## src/rtl/pipeline_ctrl_pkg.sv

```systemverilog
// Shared definitions for the pipeline redirect controller: FSM state codes,
// default datapath widths and the NOP encoding used by the pipeline registers.
package pipeline_ctrl_pkg;

  localparam int DEF_XLEN       = 32;
  localparam int DEF_REG_ADDR_W = 5;
  localparam int DEF_STAT_W     = 32;

  typedef logic [1:0] state_t;

  localparam state_t S_RUN      = 2'd0;
  localparam state_t S_REDIRECT = 2'd1;
  localparam state_t S_MEMWAIT  = 2'd2;

  // ADDI x0, x0, 0 -- what a flushed pipeline register holds
  localparam logic [31:0] NOP_INSTR = 32'h0000_0013;

endpackage

```

## src/rtl/hazard_detect_unit.sv

```systemverilog
// Combinational load-use compare: flags when the ID instruction reads the
// register that a load currently in EX will write.
module hazard_detect_unit
  import pipeline_ctrl_pkg::*;
#(
  parameter int REG_ADDR_W = DEF_REG_ADDR_W
) (
  input  logic                  ex_mem_read,
  input  logic [REG_ADDR_W-1:0] ex_rd,
  input  logic [REG_ADDR_W-1:0] id_rs1,
  input  logic [REG_ADDR_W-1:0] id_rs2,
  input  logic                  id_use_rs1,
  input  logic                  id_use_rs2,
  output logic                  hazard
);

  logic rs1_hit;
  logic rs2_hit;

  // x0 never carries a real dependency, so a load into x0 cannot cause a stall
  always_comb begin
    rs1_hit = id_use_rs1 && (id_rs1 == ex_rd);
    rs2_hit = id_use_rs2 && (id_rs2 == ex_rd);
    hazard  = ex_mem_read && (ex_rd != {REG_ADDR_W{1'b0}}) && (rs1_hit || rs2_hit);
  end

endmodule

```

## src/rtl/pipeline_redirect_controller.sv

```systemverilog
// PC redirect / flush / stall sequencer for the 5-stage core.
// Optional statistics counters are built when BRANCH_STATS_EN is defined.
module pipeline_redirect_controller
  import pipeline_ctrl_pkg::*;
#(
  parameter int XLEN       = DEF_XLEN,
  parameter int REG_ADDR_W = DEF_REG_ADDR_W,
  parameter int STAT_W     = DEF_STAT_W
) (
  input  logic                  CLK,
  input  logic                  RESET,
  input  logic                  branch_valid,
  input  logic                  branch_taken,
  input  logic [XLEN-1:0]       branch_target,
  input  logic                  ex_mem_read,
  input  logic [REG_ADDR_W-1:0] ex_rd,
  input  logic [REG_ADDR_W-1:0] id_rs1,
  input  logic [REG_ADDR_W-1:0] id_rs2,
  input  logic                  id_use_rs1,
  input  logic                  id_use_rs2,
  input  logic                  mem_busy,
  output logic                  pc_sel,
  output logic [XLEN-1:0]       pc_target,
  output logic                  flush_if_id,
  output logic                  flush_id_ex,
  output logic                  stall_if,
  output logic                  stall_id,
  output logic                  bubble_ex,
  output logic                  stall_pipe,
  output logic                  target_misaligned,
  output logic [STAT_W-1:0]     stat_branches,
  output logic [STAT_W-1:0]     stat_taken,
  output logic [STAT_W-1:0]     stat_stalls
);

  state_t          state;
  state_t          next_state;
  logic            pending;
  logic            next_pending;
  logic [XLEN-1:0] target_q;
  logic [XLEN-1:0] next_target;
  logic            hazard;
  logic            load_use;

  hazard_detect_unit #(
    .REG_ADDR_W (REG_ADDR_W)
  ) u_hazard (
    .ex_mem_read (ex_mem_read),
    .ex_rd       (ex_rd),
    .id_rs1      (id_rs1),
    .id_rs2      (id_rs2),
    .id_use_rs1  (id_use_rs1),
    .id_use_rs2  (id_use_rs2),
    .hazard      (hazard)
  );

  // State register with synchronous reset; reset also drops any pending redirect
  always_ff @(posedge CLK) begin
    if (RESET) begin
      state    <= S_RUN;
      pending  <= 1'b0;
      target_q <= {XLEN{1'b0}};
    end else begin
      state    <= next_state;
      pending  <= next_pending;
      target_q <= next_target;
    end
  end

  // Next-state logic: a stall outranks a redirect, and a redirect resolved
  // under a stall is parked in pending until memory becomes ready
  always_comb begin
    next_state   = state;
    next_pending = pending;
    next_target  = target_q;
    case (state)
      S_RUN: begin
        if (mem_busy) begin
          next_state   = S_MEMWAIT;
          next_pending = branch_valid && branch_taken;
          next_target  = branch_target;
        end else if (branch_valid && branch_taken) begin
          next_state  = S_REDIRECT;
          next_target = branch_target;
        end else begin
          next_state = S_RUN;
        end
      end
      S_REDIRECT: begin
        if (mem_busy) begin
          next_state   = S_MEMWAIT;
          next_pending = 1'b0;
        end else begin
          next_state = S_RUN;
        end
      end
      S_MEMWAIT: begin
        if (!mem_busy) begin
          next_state   = pending ? S_REDIRECT : S_RUN;
          next_pending = 1'b0;
        end else begin
          next_state = S_MEMWAIT;
        end
      end
      default: begin
        next_state   = S_RUN;
        next_pending = 1'b0;
      end
    endcase
  end

  // Outputs: redirect/flush/freeze follow the state; load-use reacts in the same cycle
  always_comb begin
    pc_sel            = 1'b0;
    pc_target         = {XLEN{1'b0}};
    flush_if_id       = 1'b0;
    flush_id_ex       = 1'b0;
    stall_if          = 1'b0;
    stall_id          = 1'b0;
    bubble_ex         = 1'b0;
    stall_pipe        = 1'b0;
    target_misaligned = 1'b0;
    load_use          = 1'b0;
    case (state)
      S_RUN: begin
        load_use  = hazard && !mem_busy && !branch_valid;
        stall_if  = load_use;
        stall_id  = load_use;
        bubble_ex = load_use;
      end
      S_REDIRECT: begin
        pc_sel            = 1'b1;
        pc_target         = {target_q[XLEN-1:1], 1'b0};
        flush_if_id       = 1'b1;
        flush_id_ex       = 1'b1;
        target_misaligned = target_q[1];
      end
      S_MEMWAIT: begin
        stall_pipe = 1'b1;
        stall_if   = 1'b1;
        stall_id   = 1'b1;
      end
      default: begin
        stall_pipe = 1'b0;
      end
    endcase
  end

`ifdef BRANCH_STATS_EN
  logic [STAT_W-1:0] cnt_branches;
  logic [STAT_W-1:0] cnt_taken;
  logic [STAT_W-1:0] cnt_stalls;

  // Event counters, wrapping naturally at 2^STAT_W
  always_ff @(posedge CLK) begin
    if (RESET) begin
      cnt_branches <= {STAT_W{1'b0}};
      cnt_taken    <= {STAT_W{1'b0}};
      cnt_stalls   <= {STAT_W{1'b0}};
    end else begin
      if ((state == S_RUN) && branch_valid) begin
        cnt_branches <= cnt_branches + STAT_W'(1);
      end else begin
        cnt_branches <= cnt_branches;
      end
      if ((next_state == S_REDIRECT) && (state != S_REDIRECT)) begin
        cnt_taken <= cnt_taken + STAT_W'(1);
      end else begin
        cnt_taken <= cnt_taken;
      end
      if (load_use || (state == S_MEMWAIT)) begin
        cnt_stalls <= cnt_stalls + STAT_W'(1);
      end else begin
        cnt_stalls <= cnt_stalls;
      end
    end
  end

  assign stat_branches = cnt_branches;
  assign stat_taken    = cnt_taken;
  assign stat_stalls   = cnt_stalls;
`else
  assign stat_branches = {STAT_W{1'b0}};
  assign stat_taken    = {STAT_W{1'b0}};
  assign stat_stalls   = {STAT_W{1'b0}};
`endif

endmodule

```

## config.mk

```make
export PLATFORM = ihp-sg13g2
export DESIGN_NAME = pipeline_redirect_controller
export DESIGN_NICKNAME = d
export VERILOG_FILES = /design/src/rtl/pipeline_ctrl_pkg.sv /design/src/rtl/hazard_detect_unit.sv /design/src/rtl/pipeline_redirect_controller.sv
export SDC_FILE = /design/constraint.sdc
export NUM_CORES = 1
export LEC_CHECK = 0
export BUFFER_PORTS_ARGS = -buffer_cell sg13g2_buf_2
export CORE_MARGIN = 22
export CORE_UTILIZATION = 48
export CTS_BUF_LIST = sg13g2_buf_4 sg13g2_buf_8
export CTS_CLUSTER_DIAMETER = 120
export DETAILED_ROUTE_END_ITERATION = 10
export PLACE_DENSITY = 0.86
export SYNTH_ARGS = -nofsm -noshare
export SYNTH_HDL_FRONTEND = slang
export SYNTH_SLANG_ARGS = --single-unit
```

## constraint.sdc

```tcl
create_clock -name CLK -period 3.6 [get_ports CLK]
set_input_delay 1.08 -clock CLK [delete_from_list [all_inputs] [get_ports CLK]]
set_output_delay 1.08 -clock CLK [all_outputs]
set_load 0.005 [all_outputs]
```

## ihp-sg13g2_excerpts/config.mk

```make
# Some lines of ihp-sg13g2/config.mk
# The design's config.mk overrides what is set with ?=.
export DONT_USE_CELLS += \
sg13g2_lgcp_1 \
sg13g2_sighold \
sg13g2_slgcp_1 \
sg13g2_dfrbp_2
export MIN_ROUTING_LAYER    ?= Metal2
export MAX_ROUTING_LAYER    ?= Metal5
```

## ihp-sg13g2_excerpts/tech.lef

```lef
# Some lines of ihp-sg13g2/lef/sg13g2_tech.lef
LAYER Metal2
  TYPE ROUTING ;
  DIRECTION VERTICAL ;
  PITCH 0.48 ;
  WIDTH 0.20 ;
END Metal2
LAYER Metal3
  TYPE ROUTING ;
  DIRECTION HORIZONTAL ;
  PITCH 0.42 ;
  WIDTH 0.20 ;
END Metal3
LAYER Metal4
  TYPE ROUTING ;
  DIRECTION VERTICAL ;
  PITCH 0.48 ;
  WIDTH 0.20 ;
END Metal4
LAYER Metal5
  TYPE ROUTING ;
  DIRECTION HORIZONTAL ;
  PITCH 0.42 ;
  WIDTH 0.20 ;
END Metal5
# Some lines of ihp-sg13g2/lef/sg13g2_stdcell.lef
SITE CoreSite
  CLASS CORE ;
  SIZE 0.48 BY 3.78 ;
END CoreSite
```

## ihp-sg13g2_excerpts/setRC.tcl

```tcl
# Some lines of ihp-sg13g2/setRC.tcl
# kohm/um and pF/um, for estimates until the routed wires are extracted.
set_layer_rc -layer Metal2 -resistance 2.53519E-03 -capacitance 1.69121E-04
set_layer_rc -layer Metal3 -resistance 1.54329E-03 -capacitance 1.82832E-04
set_layer_rc -layer Metal4 -resistance 6.31424E-04 -capacitance 1.66454E-04
set_layer_rc -layer Metal5 -resistance 6.84051E-04 -capacitance 8.57431E-05
set_wire_rc -signal -resistance 2.07259E-03 -capacitance 1.73072E-04
set_wire_rc -clock -resistance 2.48603E-03 -capacitance 1.44812E-04
```

## ihp-sg13g2_excerpts/cells.lib

```liberty
/* Parts of the Liberty data used for synthesis and timing (excerpt, values as in the source).
   Cells: for some kinds of gate, the type with the most total area after synthesis of run 1. Some
   cells of the worst setup path after layout of run 1 are included. Some of that path's arcs have
   their delay table, with only the index points near the path's slews and loads. Of an arc's
   conditions, only those that set its delay on the path are kept. Everything else is left out. */
/* ihp-sg13g2/lib/sg13g2_stdcell_typ_1p20V_25C.lib */
library (sg13g2_stdcell_typ_1p20V_25C) {
  delay_model : table_lookup;
  capacitive_load_unit (1,pf);
  leakage_power_unit : "1pW";
  time_unit : "1ns";
  voltage_unit : "1V";
  input_threshold_pct_fall : 50;
  input_threshold_pct_rise : 50;
  nom_temperature : 25;
  nom_voltage : 1.2;
  output_threshold_pct_fall : 50;
  output_threshold_pct_rise : 50;
  slew_lower_threshold_pct_fall : 20;
  slew_lower_threshold_pct_rise : 20;
  slew_upper_threshold_pct_fall : 80;
  slew_upper_threshold_pct_rise : 80;
  operating_conditions (sg13g2_stdcell_typ_1p20V_25C) {
    process : 1;
    temperature : 25;
    voltage : 1.2;
  }
  lu_table_template (TIMING_DELAY_7x7ds1) {
    variable_1 : input_net_transition;
    variable_2 : total_output_net_capacitance;
  }
  cell (sg13g2_a21oi_2) {
    area : 14.5152;
    cell_leakage_power : 228.946;
    pin (Y) {
      direction : "output";
      function : "!((A1*A2)+B1)";
      max_capacitance : 0.6;
    }
    pin (A1) {
      direction : "input";
      capacitance : 0.00581304;
    }
    pin (A2) {
      direction : "input";
      capacitance : 0.00608028;
    }
    pin (B1) {
      direction : "input";
      capacitance : 0.00564011;
    }
  }
  cell (sg13g2_a22oi_1) {
    area : 10.8486;
    pin (Y) {
      direction : "output";
      function : "!((A1*A2)+(B1*B2))";
      max_capacitance : 0.3;
      timing () {
        related_pin : "B1";
        timing_sense : negative_unate;
        timing_type : combinational;
        when : "(A1 * !A2)";
        cell_fall (TIMING_DELAY_7x7ds1) {
          index_1 ("0.0186, 0.0966, 0.174");
          index_2 ("0.001, 0.0234");
          values ( \
            "0.0392895, 0.132523", \
            "0.0650739, 0.169775", \
            "0.0807496, 0.201356" \
          );
        }
      }
    }
    pin (A1) {
      direction : "input";
      capacitance : 0.00310361;
    }
    pin (A2) {
      direction : "input";
      capacitance : 0.00309569;
    }
    pin (B1) {
      direction : "input";
      capacitance : 0.00303787;
    }
    pin (B2) {
      direction : "input";
      capacitance : 0.00301539;
    }
  }
  cell (sg13g2_buf_1) {
    area : 7.2576;
    cell_leakage_power : 110.317;
    pin (X) {
      direction : "output";
      function : "A";
      max_capacitance : 0.3;
    }
    pin (A) {
      direction : "input";
      capacitance : 0.00226339;
    }
  }
  cell (sg13g2_buf_2) {
    area : 9.072;
    pin (X) {
      direction : "output";
      function : "A";
      max_capacitance : 0.6;
      timing () {
        related_pin : "A";
        timing_sense : positive_unate;
        timing_type : combinational;
        cell_fall (TIMING_DELAY_7x7ds1) {
          index_1 ("0.0186, 0.0966");
          index_2 ("0.001, 0.0468");
          values ( \
            "0.0610477, 0.122568", \
            "0.0973287, 0.160149" \
          );
        }
      }
    }
    pin (A) {
      direction : "input";
      capacitance : 0.00261926;
    }
  }
  cell (sg13g2_dfrbpq_1) {
    area : 48.9888;
    cell_leakage_power : 510.516;
    pin (Q) {
      direction : "output";
      function : "IQ";
      max_capacitance : 0.3;
    }
    pin (CLK) {
      direction : "input";
      capacitance : 0.00276968;
    }
    pin (D) {
      direction : "input";
      capacitance : 0.00141962;
    }
    pin (RESET_B) {
      direction : "input";
      capacitance : 0.00508666;
    }
    ff (IQ,IQN) {
      clear : "RESET_B'";
      clocked_on : "CLK";
      next_state : "D";
    }
  }
  cell (sg13g2_nand2_2) {
    area : 10.8864;
    cell_leakage_power : 160.595;
    pin (Y) {
      direction : "output";
      function : "!(A*B)";
      max_capacitance : 0.6;
    }
    pin (A) {
      direction : "input";
      capacitance : 0.00559162;
    }
    pin (B) {
      direction : "input";
      capacitance : 0.00571313;
    }
  }
  cell (sg13g2_nor4_1) {
    area : 10.8864;
    pin (Y) {
      direction : "output";
      function : "!(A+B+C+D)";
      max_capacitance : 0.3;
      timing () {
        related_pin : "A";
        timing_sense : negative_unate;
        timing_type : combinational;
        cell_rise (TIMING_DELAY_7x7ds1) {
          index_1 ("0.0186, 0.0966, 0.174");
          index_2 ("0.001, 0.0234, 0.039");
          values ( \
            "0.11587, 0.382602, 0.56597", \
            "0.141161, 0.408673, 0.592505", \
            "0.158012, 0.427982, 0.612178" \
          );
        }
      }
      timing () {
        related_pin : "C";
        timing_sense : negative_unate;
        timing_type : combinational;
        cell_rise (TIMING_DELAY_7x7ds1) {
          index_1 ("0.0966, 0.174");
          index_2 ("0.001, 0.0234");
          values ( \
            "0.121566, 0.390387", \
            "0.138547, 0.414868" \
          );
        }
      }
    }
    pin (A) {
      direction : "input";
      capacitance : 0.00298675;
    }
    pin (B) {
      direction : "input";
      capacitance : 0.003003;
    }
    pin (C) {
      direction : "input";
      capacitance : 0.00297233;
    }
    pin (D) {
      direction : "input";
      capacitance : 0.00283259;
    }
  }
  cell (sg13g2_xor2_1) {
    area : 14.5152;
    pin (X) {
      direction : "output";
      function : "(A^B)";
      max_capacitance : 0.3;
      timing () {
        related_pin : "A";
        timing_sense : positive_unate;
        timing_type : combinational;
        when : "!B";
        cell_fall (TIMING_DELAY_7x7ds1) {
          index_1 ("0.0186, 0.0966");
          index_2 ("0.001, 0.0234");
          values ( \
            "0.0876569, 0.14919", \
            "0.116582, 0.179129" \
          );
        }
      }
    }
    pin (A) {
      direction : "input";
      capacitance : 0.00574527;
    }
    pin (B) {
      direction : "input";
      capacitance : 0.00513561;
    }
  }
}
```

# Cells and area after synthesis of run 1, for the excerpt's cell types
# synth_cells_by_type
cell	count	area_um2
dfrbpq_1	34	1665.6
buf_1	107	776.6
a21oi_2	31	450.0
nand2_2	30	326.6
xor2_1	8	116.1
nor4_1	5	54.4
a22oi_1	2	21.7
buf_2	2	18.1
types not in the excerpt (19)	97	936.2
total	316	4365.4

# Cell delays on the worst setup path of the routed design of run 1
# Loads are pin plus wire capacitance. Wire resistance can move a delay away from a plain table lookup.
# layout_path_start
path_kind	input -> output
port_arrival_ns	1.0800
# layout_arcs
cell	pins	edges	input_wire_delay_ns	input_slew_ns	load_pF	cell_delay_ns	t_out_ns
buf_2	A to X	fall to fall	0.0001	0.0002	0.0190	0.0764	1.1565
xor2_1	A to X	fall to fall	0.0003	0.0404	0.0042	0.1047	1.2615
nor4_1	A to Y	fall to rise	0.0000	0.0472	0.0067	0.1931	1.4546
a22oi_1	B1 to Y	rise to fall	0.0001	0.1691	0.0097	0.1263	1.5810
nor4_1	C to Y	fall to rise	0.0001	0.0970	0.0047	0.1658	1.7468
buf_2	A to X	rise to rise	0.0000	0.1417	0.0086	0.1196	1.8665
# layout_capture
arrival_ns	1.8666
t_required_ns	2.5200
setup_slack_ns	0.6534

==> results_dict.tcl, run 1 <==
set metrics [dict create \
    intPower_uw 677 \
    tightest_slew_ps 298 \
    clk_pin_slew_ps 40 \
    antenna_cells 0 \
    antenna_found_initial 0 \
    cts_setup_buffers 0 \
    fin_crit_sh_pct 81.9 \
    status "completed" \
    cts_buffer_depth 2 \
    start_kind "input pin" \
    synth_compound_gate_area_share_pct 11.8 \
    ant_nets 0 \
    synth_top_area_share_pct 38.2 \
    wl_metal2_um 6730 \
    regArea_um2 1670 \
    fmax_ghz 0.339 \
    syn2layout_area_growth_pct 25.9 \
    dp_hpwl_um 9520 \
    numCtsBuffers 9 \
    dr.max_layer_used "Metal4" \
    placementRows 25 \
    crit_fanout 3 \
    routedWlPerCell_um 23.8 \
    track_usage_pct 7.57 \
    synth.mux.area_fraction_pct 0 \
    finalNetCount 507 \
    seqPwrFrac_pct 64.2 \
    synth_most_common_cell "buf_1" \
    drive_above_1_share_pct 36.4 \
    rsz0062_at_grt "false" \
    synth_comb_area_leader "simple AND/OR/NAND/NOR gates" \
    critical_path_class "input pin to output pin" \
    pwr-share-comb_pct 13.5 \
    cts_tree "built" \
    p_leak_nw 246 \
    grt_pass1_vias 2114 \
    crit_required_ps 2520 \
    syn_area_um2 4370 \
    h-tree-depth 3 \
    arrival_ps 1870 \
    r2r_slack_ps 2210 \
    synthTopCellsByCount "buf_1 (107), dfrbpq_1 (34), and2_1 (33), nand2_1 (33), a21oi_2 (31)" \
    multi_input_area_um2 1720 \
    routed_via_density 4.07 \
    synth_simple_gate_area_share_pct 24.3 \
    place.gp.congestion 0.588 \
    die_w_um 139 \
    grt_start_max_net_pins 9 \
    power.clock.fraction_pct 22.3 \
    ys_seq_elements 34 \
    routed_wirelength_um 10900 \
    ys_seq_area_share_pct 38.2 \
    grt_pass1_wl_um 15500 \
    wl_metal4_um 87 \
    clock-root-buffer "buf_4" \
    ys_warn_count 1 \
    cts_resized 0 \
    switching_share_pct 20.1 \
    cellPowerDensity_nw_per_um2 154 \
    post_dp_cell_area_um2 5330 \
    route.metal3.wl_um 4050 \
    synth_xor_xnor_area_share_pct 3.33 \
    setup_viol 0 \
    fin_crit_ps 2950 \
    slew_headroom_pct 88.1 \
    total_switching_power_uw 170 \
    die_h_um 139 \
    drc 0 \
    clock-sinks 34 \
    nFillCells 493 \
    drv_fanout 0 \
    start_util_pct 48.6 \
    yosysTopAreaCell "dfrbpq_1" \
    hold_viol 0 \
    worstHoldPathType "register to register" \
    yosysUniqueCellTypes 27 \
    avgSynthCellArea_um2 13.8 \
    ys_top_cells_by_area "dfrbpq_1 (38%), buf_1 (18%), a21oi_2 (10%), nand2_2 (7.5%), and2_1 (6.9%)" \
    vdd_ir_drop_max_uv 2470 \
    fin_tns_setup_ps 0 \
    synthCells 316 \
    cp-end-kind "output pin" \
    drv_cap 0 \
    fin_area_um2 5500 \
    port_buffers 92 \
    drt_iter0_drc 106 \
    fp.dieArea_um2 19400 \
    whs_ps 303 \
    hold_buffers 0 \
    nWellTaps 0 \
    core_um2 8980 \
    boundaryPins 191 \
    clock_skew_ps 3.14 \
    slew_violations 0 \
    num_vias 1854 \
    dr.pass1.iters 4 \
    grt_overflow 0 \
    insertion_delay_ps 220 \
    synth_ff_type "dfrbpq_1" \
]
## critical path, stage by stage
cell	delay, ps
buf_2	80
xor2_1	100
nor4_1	190
a22oi_1	130
nor4_1	170
buf_2	120
## per-layer routing
| layer | up-vias | global-route usage (%) |
|---|---|---|
| Metal1 | 1066 | - |
| Metal2 | 769 | 21.3 |
| Metal3 | 19 | 10.4 |
| Metal4 | 0 | 0 |
| Metal5 | - | 0 |
## through the flow
stage | power (mW) | utilization (%) | setup WS, ps | instances
6_report | 0.848 | 61.2 | 653 | 456
3_3_place_gp | 0.654 | 59.4 | 673 | 441
3_5_place_dp | 0.657 | 59.4 | 645 | 441
2_1_floorplan | 0.645 | - | 868 | 445
4_1_cts | 0.848 | 61.2 | 640 | 456
5_1_grt | 0.886 | 61.2 | 564 | 456
## state kept, by name, summed over array words and instances (netlist names)
signal    flops
target_q     31
state         2
pending       1
## power groups by stage
| stage | logic [mW] | clock network, mW | registers, mW |
|---|---|---|---|
| floorplan | 0.0969 | 0 | 0.548 |
| global placement | 0.103 | 0 | 0.550 |
| detailed placement | 0.106 | 0 | 0.551 |
| CTS | 0.107 | 0.196 | 0.545 |
| global route | 0.129 | 0.211 | 0.546 |
| finish | 0.114 | 0.189 | 0.545 |
## logic make-up (layout without fill, tap and decap cells)
logic type,count (synthesis),after routing
compound gates,38,38
xor+xnor,10,10
buf+inv,118,129
flops,34,34
other cells,2,131
simple gates,114,114
## path summary, 6_finish.rpt
check | from | endpoint | depth (start not counted)
setup / recovery | ex_rd[3] | bubble_ex | 6
hold / removal | target_q[1] | target_q[1] | 2
setup reg to reg | state[1] | target_q[13] | 6
hold reg to reg | target_q[1] | target_q[1] | 2
## cell usage in the layout (no fill, tap or decap), types with 3 or more instances in the layout
cell type / count
a21oi_1: 4
and2_1: 33
buf_1: 21
dfrbpq_1: 34
buf_2: 92
nand2_1: 33
nand2_2: 30
buf_4: 9
nand2b_1: 3
inv_1: 7
tielo: 97
tiehi: 34
a21oi_2: 31
nor4_1: 5
xor2_1: 8
## layout make-up
cell class	count	area share [%]
inverters	1	0.0990
clock buffers	9	2.38
flip-flops and latches	34	30.3
clock inverters	6	0.594
tie cells	131	17.3
multi-input cells	162	31.4
repair buffers	113	18.0
No activity file was read; power rests on OpenSTA's default activity.
==> run 2, diff against run 1 <==
ABC_AREA = 1   (was unset)
CORE_UTILIZATION = 44   (was 48)
PLACE_DENSITY = 0.8   (was 0.86)
clock period = 3.1 ns   (was 3.6 ns; I/O delays follow)
==> results_dict.tcl, run 2 <==
set metrics [dict create \
    largest-register "target_q" \
    grt_pass1_wl_um 14500 \
    fin_area_um2 5320 \
    insertion_delay_ps 220 \
    top_regs "target_q x31, state x2, pending x1" \
    final_common_cell "tielo" \
    start_util_pct 45.6 \
    p_leak_nw 261 \
    crit_chain "buf_2, xnor2_1, nand2_1, nor2_1, nand2_1, nand2_1, nand2_1, nand2_1, buf_2" \
    nFillCells 551 \
    reg2reg_depth 7 \
    fp.dieArea_um2 20100 \
    dp_hpwl_um 9330 \
    grt_pass1_vias 1903 \
    setup_viol 0 \
    dr.pass1.iters 4 \
    routed_wirelength_um 10500 \
    ys_seq_area_share_pct 39.7 \
    ys_seq_elements 34 \
    worstHoldPathType "register to register" \
    hold_depth 2 \
    start_kind "input pin" \
    mostFrequentLayoutCells "tielo (97), buf_2 (92), inv_1 (49)" \
    die_h_um 142 \
    antenna_found_initial 0 \
    clk_pin_slew_ps 40 \
    track_usage_pct 6.86 \
    clock-root-buffer "buf_4" \
    synth_ff_type "dfrbpq_1" \
    hold_viol 0 \
    ant_nets 0 \
    yosysTopAreaCell "dfrbpq_1" \
    numCtsBuffers 9 \
    fin_tns_setup_ps 0 \
    drv_cap 0 \
    arrival_ps 1550 \
    critical_path_class "input pin to output pin" \
    grt_overflow 0 \
    fin_crit_ps 2480 \
    slew_headroom_pct 92.2 \
    crit_fanout 4 \
    rsz0062_at_grt "false" \
    cp-end-kind "output pin" \
    antenna_cells 0 \
    syn_area_um2 4200 \
    synth_most_common_cell "buf_1" \
    h-tree-depth 3 \
    synth_top_area_share_pct 39.7 \
    post_dp_cell_area_um2 5150 \
    port_buffers 92 \
    slew_violations 0 \
    routedWlPerCell_um 22.2 \
    avgSynthCellArea_um2 12.6 \
    clock_skew_ps 2.52 \
    critPathMostFrequentCell "nand2_1" \
    route.metal3.wl_um 4160 \
    grt_start_max_net_pins 9 \
    boundaryPins 191 \
    cts_buffer_depth 2 \
    vdd_ir_drop_max_uv 1760 \
    core_um2 9210 \
    drive_above_1_share_pct 23.8 \
    fmax_ghz 0.403 \
    clock-sinks 34 \
    synthTopCellsByCount "buf_1 (101), inv_1 (43), dfrbpq_1 (34), o21ai_1 (34), nor2b_1 (33)" \
    num_vias 1909 \
    placementRows 25 \
    cellPowerDensity_nw_per_um2 189 \
    yosysUniqueCellTypes 23 \
    ys_warn_count 1 \
    routed_via_density 4.02 \
    place.gp.congestion 0.569 \
    hold_buffers 0 \
    synthCells 334 \
    drt_iter0_drc 77 \
    wl_metal4_um 160 \
    finalNetCount 526 \
    cts_resized 0 \
    status "completed" \
    largest_register_ffs 31 \
    nWellTaps 0 \
    cts_setup_buffers 0 \
    drv_fanout 0 \
    ys_top_cells_by_area "dfrbpq_1 (40%), buf_1 (17%), o21ai_1 (7.3%), nor2b_1 (7.1%), inv_1 (5.6%)" \
    tightest_slew_ps 196 \
    fin_crit_sh_pct 80.0 \
    cpPeakStageDelay_ps 100 \
    drc 0 \
    cts_tree "built" \
    crit_required_ps 2170 \
    syn2layout_area_growth_pct 26.6 \
    die_w_um 142 \
    wl_metal2_um 6220 \
    critPathSlowestCell "xnor2_1" \
]
-- run 2: area by class of cell --
class	count	area [um^2]	share of cell area [%]
clock buffer	9	131	2.46
inverter	43	234	4.40
tie	131	951	17.9
clock inverter	6	32.7	0.614
timing repair buffer	111	973	18.3
multi-input combinational	141	1330	25.0
sequential	34	1670	31.3
-- run 2: final timing paths --
path	from	slack (ps)	to
max reg2reg	state[1]	1850	target_q[6]
min	pending	330	state[0]
min reg2reg	pending	330	state[0]
max	ex_rd[0]	620	stall_if
-- run 2: metal layers --
layer / vias to the layer above / track usage (%) / share of wire, %
Metal1: 1103 / - / -
Metal2: 779 / 19.5 / 59
Metal3: 25 / 9.24 / 39
Metal4: 2 / 0 / 1.5
Metal5: - / 0 / 0.057
-- run 2: logic make-up (layout without fill, tap and decap cells) --
group,Yosys count,after routing,share of synthesized area (%)
AOI/OAI and AO/OA,69,69,16.2
xor gates and xnor gates,6,6,2.07
buffers and inverters,157,169,28.3
DFF,34,34,39.7
other,2,131,0.346
and+or+nand+nor,66,66,13.4
-- run 2: per-stage QoR --
stage               instances  hold slack [ps]  power (mW)  util [%]  setup WS, ps
global route              475              356        1.05      57.8           524
detailed placement        460              317       0.781      56.0           616
CTS                       475              328        1.01      57.8           613
global placement          460              307       0.776      56.0           659
floorplan                 463              288       0.772         -           799
finish                    475              328        1.00      57.8           619
-- run 2: critical path: cells and delay by family --
kind          cells  cell delay, ps
buf+inv           2             160
simple gates      6             360
xor+xnor          1             100
-- run 2: power by group --
group / total (mW) / switching [mW] / internal (mW)
clock: 0.221 / 0.108 / 0.112
combinational: 0.135 / 0.0769 / 0.0584
sequential: 0.648 / 0.0116 / 0.636
total: 1.00 / 0.197 / 0.807
==> run 3, diff against run 2 <==
clock period = 2.3 ns   (was 3.1 ns; I/O delays follow)
==> results_dict.tcl, run 3 (synthesis gave the netlist of run 2 again) <==
set metrics [dict create \
    h-tree-depth 3 \
    hold_buffers 0 \
    grt_start_max_net_pins 9 \
    routed_via_density 4.04 \
    finalNetCount 527 \
    nFillCells 554 \
    syn2layout_area_growth_pct 26.8 \
    drt_iter0_drc 82 \
    regArea_um2 1670 \
    clk_pin_slew_ps 40 \
    critPathSlowestCell "dfrbpq_1" \
    ant_nets 0 \
    wl_metal4_um 180 \
    place.gp.congestion 0.569 \
    dr.pass1.iters 4 \
    power.clock.fraction_pct 21.8 \
    numCtsBuffers 9 \
    drc 0 \
    insertion_delay_ps 220 \
    die_w_um 142 \
    pwr-share-comb_pct 13.6 \
    fin_crit_ps 1990 \
    grt_pass1_wl_um 15000 \
    die_h_um 142 \
    total_switching_power_uw 264 \
    track_usage_pct 7.05 \
    top_regs "target_q x31, state x2, pending x1" \
    cp_top_family "buffers and inverters" \
    grt_overflow 0 \
    arrival_ps 1300 \
    fin_tns_setup_ps 0 \
    slew_violations 0 \
    dp_hpwl_um 9440 \
    dp_cells 461 \
    cts_buffer_depth 2 \
    core_um2 9210 \
    p_total_mw 1.35 \
    routedWlPerCell_um 22.4 \
    final_common_cell "tielo" \
    largest-register "target_q" \
    largest_register_ffs 31 \
    worstHoldPathType "register to register" \
    clock_skew_ps 3.42 \
    nWellTaps 0 \
    setup_viol 0 \
    slew_headroom_pct 92.7 \
    antenna_found_initial 0 \
    p_leak_nw 258 \
    finalNonFillerCells 476 \
    mostFrequentLayoutCells "tielo (97), buf_2 (92), inv_1 (49)" \
    seqPwrFrac_pct 64.6 \
    fin_crit_sh_pct 86.5 \
    crit_fanout 8 \
    hold_viol 0 \
    critical_path_class "register to output pin" \
    cpPeakStageDelay_ps 210 \
    cts_tree "built" \
    boundaryPins 191 \
    cellPowerDensity_nw_per_um2 254 \
    clock-sinks 34 \
    fmax_ghz 0.503 \
    timing.critical_path.buf_inv 5 \
    antenna_cells 0 \
    start_kind "register" \
    route.metal3.wl_um 4160 \
    switching_share_pct 19.5 \
    drv_fanout 0 \
    start_util_pct 45.6 \
    wl_metal2_um 6310 \
    cp-end-kind "output pin" \
    cts_setup_buffers 0 \
    multi_input_area_um2 1330 \
    clock-root-buffer "buf_4" \
    r2r_slack_ps 1070 \
    cts_resized 0 \
    intPower_mw 1.09 \
    status "completed" \
    routed_wirelength_um 10700 \
    crit_required_ps 1610 \
    grt_pass1_vias 2014 \
    drv_cap 0 \
    num_vias 1923 \
    port_buffers 92 \
    crit_chain "inv_1, nor2_1, inv_1, buf_1, buf_1, nor2b_1, buf_2" \
    rsz0062_at_grt "false" \
    tightest_slew_ps 183 \
    vdd_ir_drop_max_uv 6380 \
    placementRows 25 \
    fp.dieArea_um2 20100 \
    dr.max_layer_used "Metal4" \
    drive_above_1_share_pct 23.7 \
]
[run 3: final cells by class]
type	instances	share of cell area, %
clock buffer	9	2.45
sequential	34	31.3
timing repair buffer	112	18.4
tie	131	17.9
clock inverter	6	0.613
multi-input combinational	141	25.0
inverter	43	4.40
[run 3: final timing paths]
kind / start / end / cells after the start
worst min-delay path: target_q[11] / target_q[11] / 2
worst max register to register: state[1] / target_q[24] / 6
worst min register to register: target_q[11] / target_q[11] / 2
worst max-delay path: state[0] / pc_target[5] / 7
[run 3: through the flow]
step                hold slack, ps  util (%)  setup slack [ps]  instance area [um^2]
floorplan                      288         -               479                  5140
global placement               304      56.1               341                  5160
detailed placement             317      56.1               319                  5160
CTS                            328      57.8               279                  5330
global route                   359      57.8               137                  5330
finish                         335      57.8               310                  5330
[run 3: worst reg2reg max path: stages (launching register included)]
cell and delay [ps]:
dfrbpq_1 210, nor2_2 70, nor2b_2 190, buf_1 210, buf_1 210, buf_1 140, a21oi_2 70
[run 3: per-layer routing]
layer   vias to the layer above  global-route usage (%)
Metal4                        0                       0
Metal5                        -                       0
Metal3                       18                    9.22
Metal2                      797                    20.4
Metal1                     1108                       -
[run 3: power by group through the flow]
stage / clock network [mW] / logic, mW / registers [mW]
after floorplan: 0 / 0.163 / 0.877
after global placement: 0 / 0.166 / 0.881
after detailed placement: 0 / 0.172 / 0.882
after CTS: 0.308 / 0.172 / 0.874
after global routing: 0.334 / 0.209 / 0.876
final: 0.294 / 0.184 / 0.873
